==> src/rtl/jk_excitation_driver.sv <==
// rtl/jk_excitation_driver.sv - derives J/K excitations for a goal state and applies them to a JK bank
module jk_excitation_driver #(
  parameter int WIDTH     = 4,
  parameter int DC_POLICY = 0,
  parameter int CNT_W     = 8
) (
  input  logic             Clock,
  input  logic             Reset,
  input  logic             in_valid,
  output logic             in_ready,
  input  logic [1:0]       mode,
  input  logic [WIDTH-1:0] target,
  output logic [WIDTH-1:0] J_out,
  output logic [WIDTH-1:0] K_out,
  output logic [WIDTH-1:0] Q,
  output logic [WIDTH-1:0] Q_bar,
  output logic             done,
  output logic             match,
  output logic [CNT_W-1:0] toggle_count,
  output logic [CNT_W-1:0] err_count
);

  localparam logic [1:0] IDLE   = 2'd0;
  localparam logic [1:0] ENCODE = 2'd1;
  localparam logic [1:0] APPLY  = 2'd2;
  localparam logic [1:0] CHECK  = 2'd3;

  localparam logic [1:0] M_LOAD = 2'd0;
  localparam logic [1:0] M_INCR = 2'd1;
  localparam logic [1:0] M_DECR = 2'd2;

  // Popcount of a WIDTH<=16 vector fits in 5 extra bits above the counter.
  localparam int SUM_W = CNT_W + 5;

  localparam logic [WIDTH-1:0] DC_VEC  = (DC_POLICY != 0) ? {WIDTH{1'b1}} : {WIDTH{1'b0}};
  localparam logic [CNT_W-1:0] CNT_MAX = {CNT_W{1'b1}};

  logic [1:0]       state;
  logic [1:0]       mode_q;
  logic [WIDTH-1:0] target_q;
  logic [WIDTH-1:0] goal;
  logic [WIDTH-1:0] goal_next;
  logic [WIDTH-1:0] j_next;
  logic [WIDTH-1:0] k_next;
  logic [WIDTH-1:0] q_next;
  logic [SUM_W-1:0] toggle_sum;

  assign in_ready = (state == IDLE);
  assign Q_bar    = ~Q;

  // Goal state for the latched request, taken from the bank's current contents.
  always_comb begin
    goal_next = Q;
    case (mode_q)
      M_LOAD:  goal_next = target_q;
      M_INCR:  goal_next = Q + WIDTH'(1);
      M_DECR:  goal_next = Q - WIDTH'(1);
      default: goal_next = Q;
    endcase
  end

  // Inverse JK table: a 0 bit only needs J, a 1 bit only needs K; the other input is don't-care.
  always_comb begin
    j_next = (~Q & goal_next) | (Q & DC_VEC);
    k_next = (Q & ~goal_next) | (~Q & DC_VEC);
    if (mode_q == 2'b11) begin
      j_next = '0;
      k_next = '0;
    end
  end

  // JK bank response plus the saturating toggle tally for this application.
  always_comb begin
    q_next     = (J_out & ~Q) | (~K_out & Q);
    toggle_sum = {5'b0, toggle_count};
    for (int i = 0; i < WIDTH; i++) begin
      toggle_sum = toggle_sum + SUM_W'(J_out[i] & K_out[i]);
    end
  end

  // Sequencer: fixed four-cycle walk once a request is accepted.
  always_ff @(posedge Clock or posedge Reset) begin
    if (Reset) begin
      state <= IDLE;
    end else begin
      case (state)
        IDLE:    if (in_valid) state <= ENCODE;
        ENCODE:  state <= APPLY;
        APPLY:   state <= CHECK;
        default: state <= IDLE;
      endcase
    end
  end

  // Datapath: request capture, excitation registers, JK bank, result flags and statistics.
  always_ff @(posedge Clock or posedge Reset) begin
    if (Reset) begin
      mode_q       <= '0;
      target_q     <= '0;
      goal         <= '0;
      J_out        <= '0;
      K_out        <= '0;
      Q            <= '0;
      done         <= 1'b0;
      match        <= 1'b0;
      toggle_count <= '0;
      err_count    <= '0;
    end else begin
      done <= 1'b0;
      case (state)
        IDLE: begin
          if (in_valid) begin
            mode_q   <= mode;
            target_q <= target;
          end
        end
        ENCODE: begin
          goal  <= goal_next;
          J_out <= j_next;
          K_out <= k_next;
        end
        APPLY: begin
          Q     <= q_next;
          done  <= 1'b1;
          match <= (q_next == goal);
          if (toggle_sum > SUM_W'(CNT_MAX)) toggle_count <= CNT_MAX;
          else                              toggle_count <= toggle_sum[CNT_W-1:0];
        end
        default: begin
          if (!match && err_count != CNT_MAX) err_count <= err_count + CNT_W'(1);
        end
      endcase
    end
  end

endmodule

==> config.mk <==
export PLATFORM = asap7
export DESIGN_NAME = jk_excitation_driver
export DESIGN_NICKNAME = d
export VERILOG_FILES = /design/src/rtl/jk_excitation_driver.sv
export SDC_FILE = /design/constraint.sdc
export NUM_CORES = 1
export LEC_CHECK = 0
export ABC_AREA = 1
export ABC_CLOCK_PERIOD_IN_PS = 320
export BUFFER_PORTS_ARGS = -buffer_cell BUFx2_ASAP7_75t_R
export CORE_MARGIN = 1.2
export CORE_UTILIZATION = 58
export CORNER = BC
export CTS_CLUSTER_DIAMETER = 25
export DETAILED_ROUTE_END_ITERATION = 8
export HOLD_SLACK_MARGIN = 10.0
export PLACE_DENSITY_LB_ADDON = 0.3
export SETUP_SLACK_MARGIN = 15.0
export SYNTH_ARGS = -nofsm -noshare
export SYNTH_HDL_FRONTEND = slang
export SYNTH_SLANG_ARGS = --single-unit
==> constraint.sdc <==
# times in ps, capacitances in fF
create_clock -name Clock -period 320 [get_ports Clock]
set_input_delay 32 -clock Clock [delete_from_list [all_inputs] [get_ports Clock]]
set_output_delay 32 -clock Clock [all_outputs]
set_load 5 [all_outputs]
=== Yosys cells after proc, flatten, opt, wreduce, memory -nomap -nowiden ===
Index checks and enable logic that the tools add are counted.

* Output and inout bits: 35
* Bits in registers: 42
* Bits of input ports: 9
* Word-level logic and storage cells: 54

* Magnitude comparators: 1
* Bitwise operators: 13
* Reductions and logical operators: 7
* Equal/unequal tests: 8
* Mux-type cells: 7
* $add $sub $neg: 7

{| class="wikitable"
|+ Operator list
! kind !! number
|-
| $and A4 B4 Y4 || 4
|-
| $add A11 B1 Y12 || 1
|-
| $gt A12 B8 Y1 const B || 1
|-
| $not A4 Y4 || 3
|-
| $pmux W4 S3 || 1
|-
| $add A10 B1 Y11 || 1
|-
| $add A9 B1 Y10 || 1
|-
| $add A8 B1 Y9 || 1
|-
| $add A8 B1 Y8 const B || 1
|-
| $mux W4 || 2
|-
| $mux W8 || 1
|-
| $ne A8 B8 Y1 const B || 1
|-
| $eq A2 B2 Y1 const B || 3
|-
| $pmux W2 S3 || 1
|-
| $add A4 B1 Y4 const B || 1
|-
| $and A1 B1 Y1 || 4
|-
| $eq A2 B1 Y1 const B || 2
|-
| $eq A4 B4 Y1 || 1
|-
| $logic_not A2 Y1 || 2
|-
| $or A4 B4 Y4 || 1
|-
| $reduce_and A2 Y1 || 2
|-
| $sub A4 B1 Y4 const B || 1
|-
| $reduce_or A3 Y1 || 1
|-
| $mux W2 || 1
|-
| other kinds (5) || 5
|}

=== Depth between registers and ports, before layout ===
Gate-level depths: netlist of run 1.

* Depth after elaboration: 7
* Gate-level depth with buffers: 11
* Mapped depth without buffers: 11

=== Least setup slack after synthesis of run 1 ===
Ideal clock, no wire load.

* Path kind: register to register
* Start point: reg K_out[2]
* End point: reg toggle_count[6]
* Buffers on the path: 0
* Data required time: 305.2 ps
* Cell stages (with the launch flop): 12
* Arrival: 278.9 ps
* Path slack: 26.3 ps
* Setup time: 14.8 ps
* Period minus slack after synthesis: 293.7 ps
* Path through: DFFASRHQNx1 > INVx1 > NAND2x1 > FAx1 > FAx1 > INVx1 > FAx1 > INVx1 > AND3x1 > AND3x1 > OA21x2 > AO21x1

* Longest elaborated chain between the ends: 5

{| class="wikitable"
|+ RTL lines
! item !! line !! source
|-
| start, declared || 14 || <nowiki>output logic [WIDTH-1:0] K_out,</nowiki>
|-
| start signal, assigned || 120 || <nowiki>K_out <= k_next;</nowiki>
|-
| $and A1 B1 Y1 (*) || 77 || <nowiki>toggle_sum = toggle_sum + SUM_W'(J_out[i] & K_out[i]);</nowiki>
|-
| $add A10 B1 Y11 (*) || 77 ||
|-
| $add A11 B1 Y12 (*) || 77 ||
|-
| $gt A12 B8 Y1 || 126 || <nowiki>if (toggle_sum > SUM_W'(CNT_MAX)) toggle_count <= CNT_MAX;</nowiki>
|-
| $mux W8 (*) || 126 ||
|-
| end signal, assigned || 127 || <nowiki>else toggle_count <= toggle_sum[CNT_W-1:0];</nowiki>
|-
| end, declared || 19 || <nowiki>output logic [CNT_W-1:0] toggle_count,</nowiki>
|}

Every way passes the cells marked *; elsewhere a longest branch is shown, timed or not.
A chain may end at the register's enable or synchronous reset.

=== Worst setup path after layout of run 1 ===
* Start point: reg J_out[0]
* End point: reg toggle_count[6]

* Longest elaborated chain between the ends: 7

{| class="wikitable"
|+ RTL lines
! item !! line !! source
|-
| start, declared || 13 || <nowiki>output logic [WIDTH-1:0] J_out,</nowiki>
|-
| start signal, assigned || 119 || <nowiki>J_out <= j_next;</nowiki>
|-
| $and A1 B1 Y1 (*) || 77 ||
|-
| $add A8 B1 Y9 (*) || 77 ||
|-
| $add A9 B1 Y10 (*) || 77 ||
|-
| $add A10 B1 Y11 (*) || 77 ||
|-
| $add A11 B1 Y12 (*) || 77 ||
|-
| $gt A12 B8 Y1 || 126 ||
|-
| $mux W8 (*) || 126 ||
|}

Marks and branches as above.

==> results of run 1 <==
[logic make-up (layout without fill, tap and decap cells)]
family	count (synthesis)	in the layout
flops	42	42
xor+xnor	11	11
other cells	1	42
simple gates	90	90
compound gates	62	62
buf+inv	64	116
fa+ha+maj	5	5
[worst reg2reg max path, stage delays in order (launching register included)]
cell         delay [ps]
DFFASRHQNx1          43
INVx1                13
NAND2x1              17
FAx1                 56
FAx1                 24
INVx1                18
FAx1                 22
INVx1                11
AND3x1               22
AND3x1               22
OA21x2               17
AO21x1               11
[cell usage after synthesis]
master	n	area [sq um]
INVx1	43	1.88
DFFASRHQNx1	42	15.9
NOR2x1	29	2.54
AO21x1	27	2.36
NAND2x1	25	2.19
AND2x2	13	1.14
OAI21x1	13	1.52
AND3x1	12	1.05
INVx2	10	0.583
XOR2x2	10	1.60
AOI21x1	8	0.933
OA21x2	6	0.612
BUFx6f	4	0.583
FAx1	4	0.816
NAND2x2	4	0.583
BUFx2	3	0.219
NAND3x1	3	0.481
NOR3x1	2	0.321
OA211x2	2	0.233
OAI22x1	2	0.292
AO21x2	1	0.102
AO22x1	1	0.131
AOI211x1	1	0.175
AOI22x1	1	0.146
BUFx12f	1	0.262
BUFx3	1	0.0875
INVx3	1	0.0729
INVx5	1	0.102
MAJx2	1	0.131
NOR2x2	1	0.146
OR3x1	1	0.0875
TIEHIx1	1	0.0437
XOR2x1	1	0.175
[state kept, by name, indices dropped and copies added (netlist names), 2 cells and up]
register      flops
goal              4
toggle_count      8
target_q          4
mode_q            2
J_out             4
K_out             4
Q                 4
state             2
err_count         8
[per-layer routing]
metal | part of all wire | track usage | vias to the layer above
M4 | 0.078 | 0.0259 | 28
M2 | 0.36 | 0.154 | 1355
M3 | 0.54 | 0.168 | 118
M7 | 0 | 0 | -
M5 | 0.022 | 0.0178 | 0
M6 | 0 | 0 | 0
M1 | - | - | 979
[stage by stage]
| stage | worst slack (ps) | power [W] |
|---|---|---|
| 3_5_place_dp | 32.5 | 0.00117 |
| 3_3_place_gp | 39.9 | 0.00116 |
| 6_report | 33.3 | 0.00129 |
| 4_1_cts | 28.6 | 0.00129 |
| 5_1_grt | 19.5 | 0.00134 |
| 2_1_floorplan | 26.3 | 0.00109 |
[power groups by stage]
stage                     registers, W  clock network, W  logic (W)
after floorplan               0.000374                 0   0.000712
after global placement        0.000399                 0   0.000756
after detailed placement      0.000402                 0   0.000766
after CTS                     0.000396          0.000124   0.000770
after global routing          0.000402          0.000129   0.000805
final                         0.000395          0.000122   0.000769
[repair_timing]
action                                 in CTS  in global routing
setup endpoints to repair                   0                  1
setup buffers                               0                  2
endpoints found under the hold margin       7                  0
hold buffers                                7                  0
[worst max path at each step]
stage	startpoint	endpoint	slack, ps
global route	J_out[0]	toggle_count[6]	20
finish	J_out[0]	toggle_count[6]	33
global placement	K_out[2]	toggle_count[6]	40
detailed placement	K_out[2]	toggle_count[6]	33
CTS	K_out[2]	toggle_count[6]	29
floorplan	K_out[2]	toggle_count[6]	26
[layout make-up]
cell class,count,area [sq um],area share
Multi-Input combinational cell,168,17.8,0.398
Sequential cell,42,15.9,0.357
Timing Repair Buffer,53,3.91,0.0876
Inverter,55,2.64,0.0592
Tie cell,42,1.84,0.0412
Tap cell,58,1.69,0.0379
Clock buffer,8,0.846,0.0190
==> metrics.cfg, run 1 <==
[floorplanning]
rows = 29
num_io_pins = 44
dieArea_sq_um = 109
core_area_sq_um = 62.6
dieHeight_microns = 10.4
initial_utilization = 0.599
fp.dieW_microns = 10.4

[finish]
fin_area_sq_um = 44.6
fillCellCount = 359
layout_commonest_cell = BUFx2
utilization = 0.713
drive_above_1_share = 0.302
area_delta_synth_final_pct = 18.9
finalNetCount = 380
fin_cells = 426
final_cell_mix = BUFx2 (56), INVx1 (43), DFFASRHQNx1 (42), TIEHIx1 (42), NOR2x1 (29)
diodes = 0

[cts]
clock_latency_ps = 40
ctsResizeCount = 0
cts.reportedPaths.clkPinSlew_ps = 28
cts_buffers = 5
clock_sinks = 42
cts.htree.levels = 2
cts_tree = done
clock_path_buffers = 2
cts_root_buf = BUFx2

[synth]
synth-adder-area-share = 0.0253
avgSynthCellArea_sq_um = 0.136
yosysSeqAreaShare = 0.424
synth-simple-area-share = 0.227
synth_compound_area_frac = 0.173
synth.distinct_cells = 33
yosys_warnings = 1
synth-xor-area-share = 0.0474
mappedNetlistArea_sq_um = 37.5
synth_comb_area_leader = simple AND/OR/NAND/NOR gates
synth-seq-cells = 42
postSynthCellCount = 275

[drt]
via_count = 2480
dr.pass1.iters = 3
drcViolationCount = 0
via_per_inst = 5.82
wl_m4_microns = 50
wl_per_cell_microns = 1.50
wl_m2_microns = 230
wirelength_microns = 637
initialDrtViolationCount = 37
drtAntennaViolNets = 0
wl_m3_microns = 341

[sta]
min_period_ps = 287
slew_headroom = 0.653
fmax_mhz = 3490
setup_viol = 0
slew_viol_final = 0
finalHoldWorstSlack_ps = 13.9
finalSetupTns_ps = 0
finalHoldViolCount = 0
post-route-period-util = 0.896
finClkSkew_ps = 3.61
rsz0062_at_grt = no
tightest_slew_ps = 111

[outcome]
status = finished, final reports clean

[setup_path]
cp.depth = 11
r2r_slack_ps = 33
path_cells = INVx1, NAND2x1, FAx1, FAx1, INVx1, FAx1, INVx1, AND3x1, AND3x1, OA21x2, AO21x1
regToRegEndpoint = toggle_count[6]
worst-path-buf-inv = 3
cpPeakStageDelay_ps = 56
reg2reg_depth = 11
end_kind = register
crit_fanout = 4
cp.arrival_ps = 315
worstPathRequired_ps = 348
worstSetupPathType = reg -> reg
r2r-start = J_out[0]
cp_top_family = adder cells
cp-start-kind = register
worst_path_max_delay_cell = FAx1

[pwr]
p_leak_nw = 21.8
pwr-share-clk = 0.095
switching_share = 0.482
power.switching_w = 0.000620
p_int_w = 0.000666
power_frac_seq = 0.307
ir_drop_mv = 5.90
combinationalPowerShare = 0.598
power_per_cell_area_nw_per_um2 = 28800

[hold_path]
worstHoldPathType = in -> async

[global_routing]
grt_pass1_vias = 2362
grt_pass1_wl_mm = 1.07
grtUsageTotal = 0.0755
grt_max_degree = 25
grt-ovfl-total = 0

[placement]
portBuffers = 43
hpwl_microns = 502
place_area_sq_um = 43.1
place_inst = 409
place.gp.congestion = 0.549

[run]
maxCapViolCount = 0

Power figures use the tool's default switching activity.
==> run 2: changes to the inputs <==
--- a/config.mk
+++ b/config.mk
@@ -6,7 +6,7 @@
 export NUM_CORES = 1
 export LEC_CHECK = 0
 export ABC_AREA = 1
-export ABC_CLOCK_PERIOD_IN_PS = 320
+export ABC_CLOCK_PERIOD_IN_PS = 310
 export BUFFER_PORTS_ARGS = -buffer_cell BUFx2_ASAP7_75t_R
 export CORE_MARGIN = 1.2
 export CORE_UTILIZATION = 58
==> constraint.sdc (replaced) <==
# times in ps, capacitances in fF
create_clock -name Clock -period 310 [get_ports Clock]
set_input_delay 31 -clock Clock [delete_from_list [all_inputs] [get_ports Clock]]
set_output_delay 31 -clock Clock [all_outputs]
set_load 5 [all_outputs]
==> metrics.cfg, run 2 (same netlist as run 1, synthesis figures left out) <==
[outcome]
status = finished, final reports clean

[sta]
rsz0062_at_grt = no
tightest_slew_ps = 114
min_period_ps = 281
fmax_mhz = 3560
finalHoldViolCount = 0
slew_headroom = 0.645
setup_viol = 0
post-route-period-util = 0.905
finalSetupTns_ps = 0
finClkSkew_ps = 3.96
slew_viol_final = 0

[placement]
portBuffers = 43
place.gp.congestion = 0.549
hpwl_microns = 497

[finish]
drive_above_1_share = 0.305
top_regs = err_count (8), toggle_count (8)
layout_commonest_cell = BUFx2
utilization = 0.716
fillCellCount = 368
diodes = 0
final_cell_mix = BUFx2 (56), INVx1 (43), DFFASRHQNx1 (42), TIEHIx1 (42), NOR2x1 (29)
area_delta_synth_final_pct = 19.4
finalNetCount = 382

[pwr]
p_int_w = 0.000693
pwr-share-clk = 0.096
power.switching_w = 0.000642
p_leak_nw = 22.1
ir_drop_mv = 6.25
combinationalPowerShare = 0.599
power_per_cell_area_nw_per_um2 = 29800
power_frac_seq = 0.305
switching_share = 0.481

[setup_path]
end_kind = register
path_cells = INVx1, NAND2x1, FAx1, FAx1, INVx1, FAx1, INVx1, AND3x1, AND3x1, OA21x2, AO21x1
crit_fanout = 3
worst_path_max_delay_cell = FAx1
cp.arrival_ps = 309
cp-start-kind = register
cpPeakStageDelay_ps = 55
worstPathRequired_ps = 339
worstSetupPathType = reg -> reg

[cts]
ctsResizeCount = 0
clock_path_buffers = 2
cts_buffers = 5
clock_latency_ps = 40
cts_root_buf = BUFx2
cts.reportedPaths.clkPinSlew_ps = 29
cts.htree.levels = 2
cts_tree = done
clock_sinks = 42

[drt]
wirelength_microns = 631
via_count = 2485
via_per_inst = 5.81
dr.pass1.iters = 3
initialDrtViolationCount = 33
wl_per_cell_microns = 1.47
drcViolationCount = 0
drtAntennaViolNets = 0

[global_routing]
grt_max_degree = 25
grt_pass1_wl_mm = 1.07
grt_pass1_vias = 2388
grt-ovfl-total = 0
grtUsageTotal = 0.0746

[floorplanning]
fp.dieW_microns = 10.4
initial_utilization = 0.599
core_area_sq_um = 62.6
rows = 29
dieArea_sq_um = 109
dieHeight_microns = 10.4
num_io_pins = 44

[hold_path]
worstHoldPathType = in -> async

[run]
maxCapViolCount = 0

-- run 2: final timing paths --
path | from | cells after the start | slack, ps | end
setup reg to reg | J_out[2] | 11 | 29 | toggle_count[6]
max in group asynchronous | Reset | 3 | 225 | goal[3]
hold reg to reg | toggle_count[7] | 1 | 37 | toggle_count[7]
hold / removal | Reset | 2 | 13 | toggle_count[5]
setup / recovery | J_out[2] | 11 | 29 | toggle_count[6]
min in group Clock | mode[0] | 3 | 13 | mode_q[0]
-- run 2: what timing repair did --
| action | in CTS | in global routing |
|---|---|---|
| hold buffers | 7 | 0 |
| setup endpoints to repair | 0 | 4 |
| endpoints found under the hold margin | 7 | 0 |
| setup buffers | 0 | 4 |
-- run 2: final cells by class --
class,instances,area (sq um),share of cell area
clock buffers,8,0.846,0.0189
well taps,58,1.69,0.0378
inverters,55,2.64,0.0589
repair buffers,55,4.08,0.0912
flip-flops and latches,42,15.9,0.356
multi-input cells,168,17.8,0.397
tie cells,42,1.84,0.0410
-- run 2: metrics by stage --
stage               cells  setup WS (ps)  instance area [sq um]  total power (W)  hold slack (ps)
finish                428           29.5                   44.8          0.00133             12.7
CTS                   424           18.2                   44.4          0.00133             12.7
floorplan             316           16.3                   39.3          0.00112             33.9
global placement      409           29.9                   43.1          0.00119             36.9
global route          428           15.8                   44.8          0.00139             11.5
detailed placement    409           22.1                   43.1          0.00120             37.1
-- run 2: power groups by stage --
stage / Combinational [W] / Clock, W / Sequential (W)
floorplan: 0.000735 / 0 / 0.000386
global placement: 0.000780 / 0 / 0.000412
detailed placement: 0.000791 / 0 / 0.000414
CTS: 0.000794 / 0.000128 / 0.000408
global route: 0.000838 / 0.000133 / 0.000416
finish: 0.000799 / 0.000128 / 0.000407
-- run 2: layer usage --
metal	global-route usage	wire length, microns	vias up
M3	0.161	331	126
M6	0	0	0
M1	-	-	984
M7	0	0	-
M5	0.0182	17	0
M2	0.159	230	1348
M4	0.0237	52	27
-- run 2: critical path: cells and delay by family (launching register included) --
kind	cells	cell delay, ps
compound gates	2	28
fa+ha+maj	3	93
buf+inv	3	41
flops	1	46
simple gates	3	61
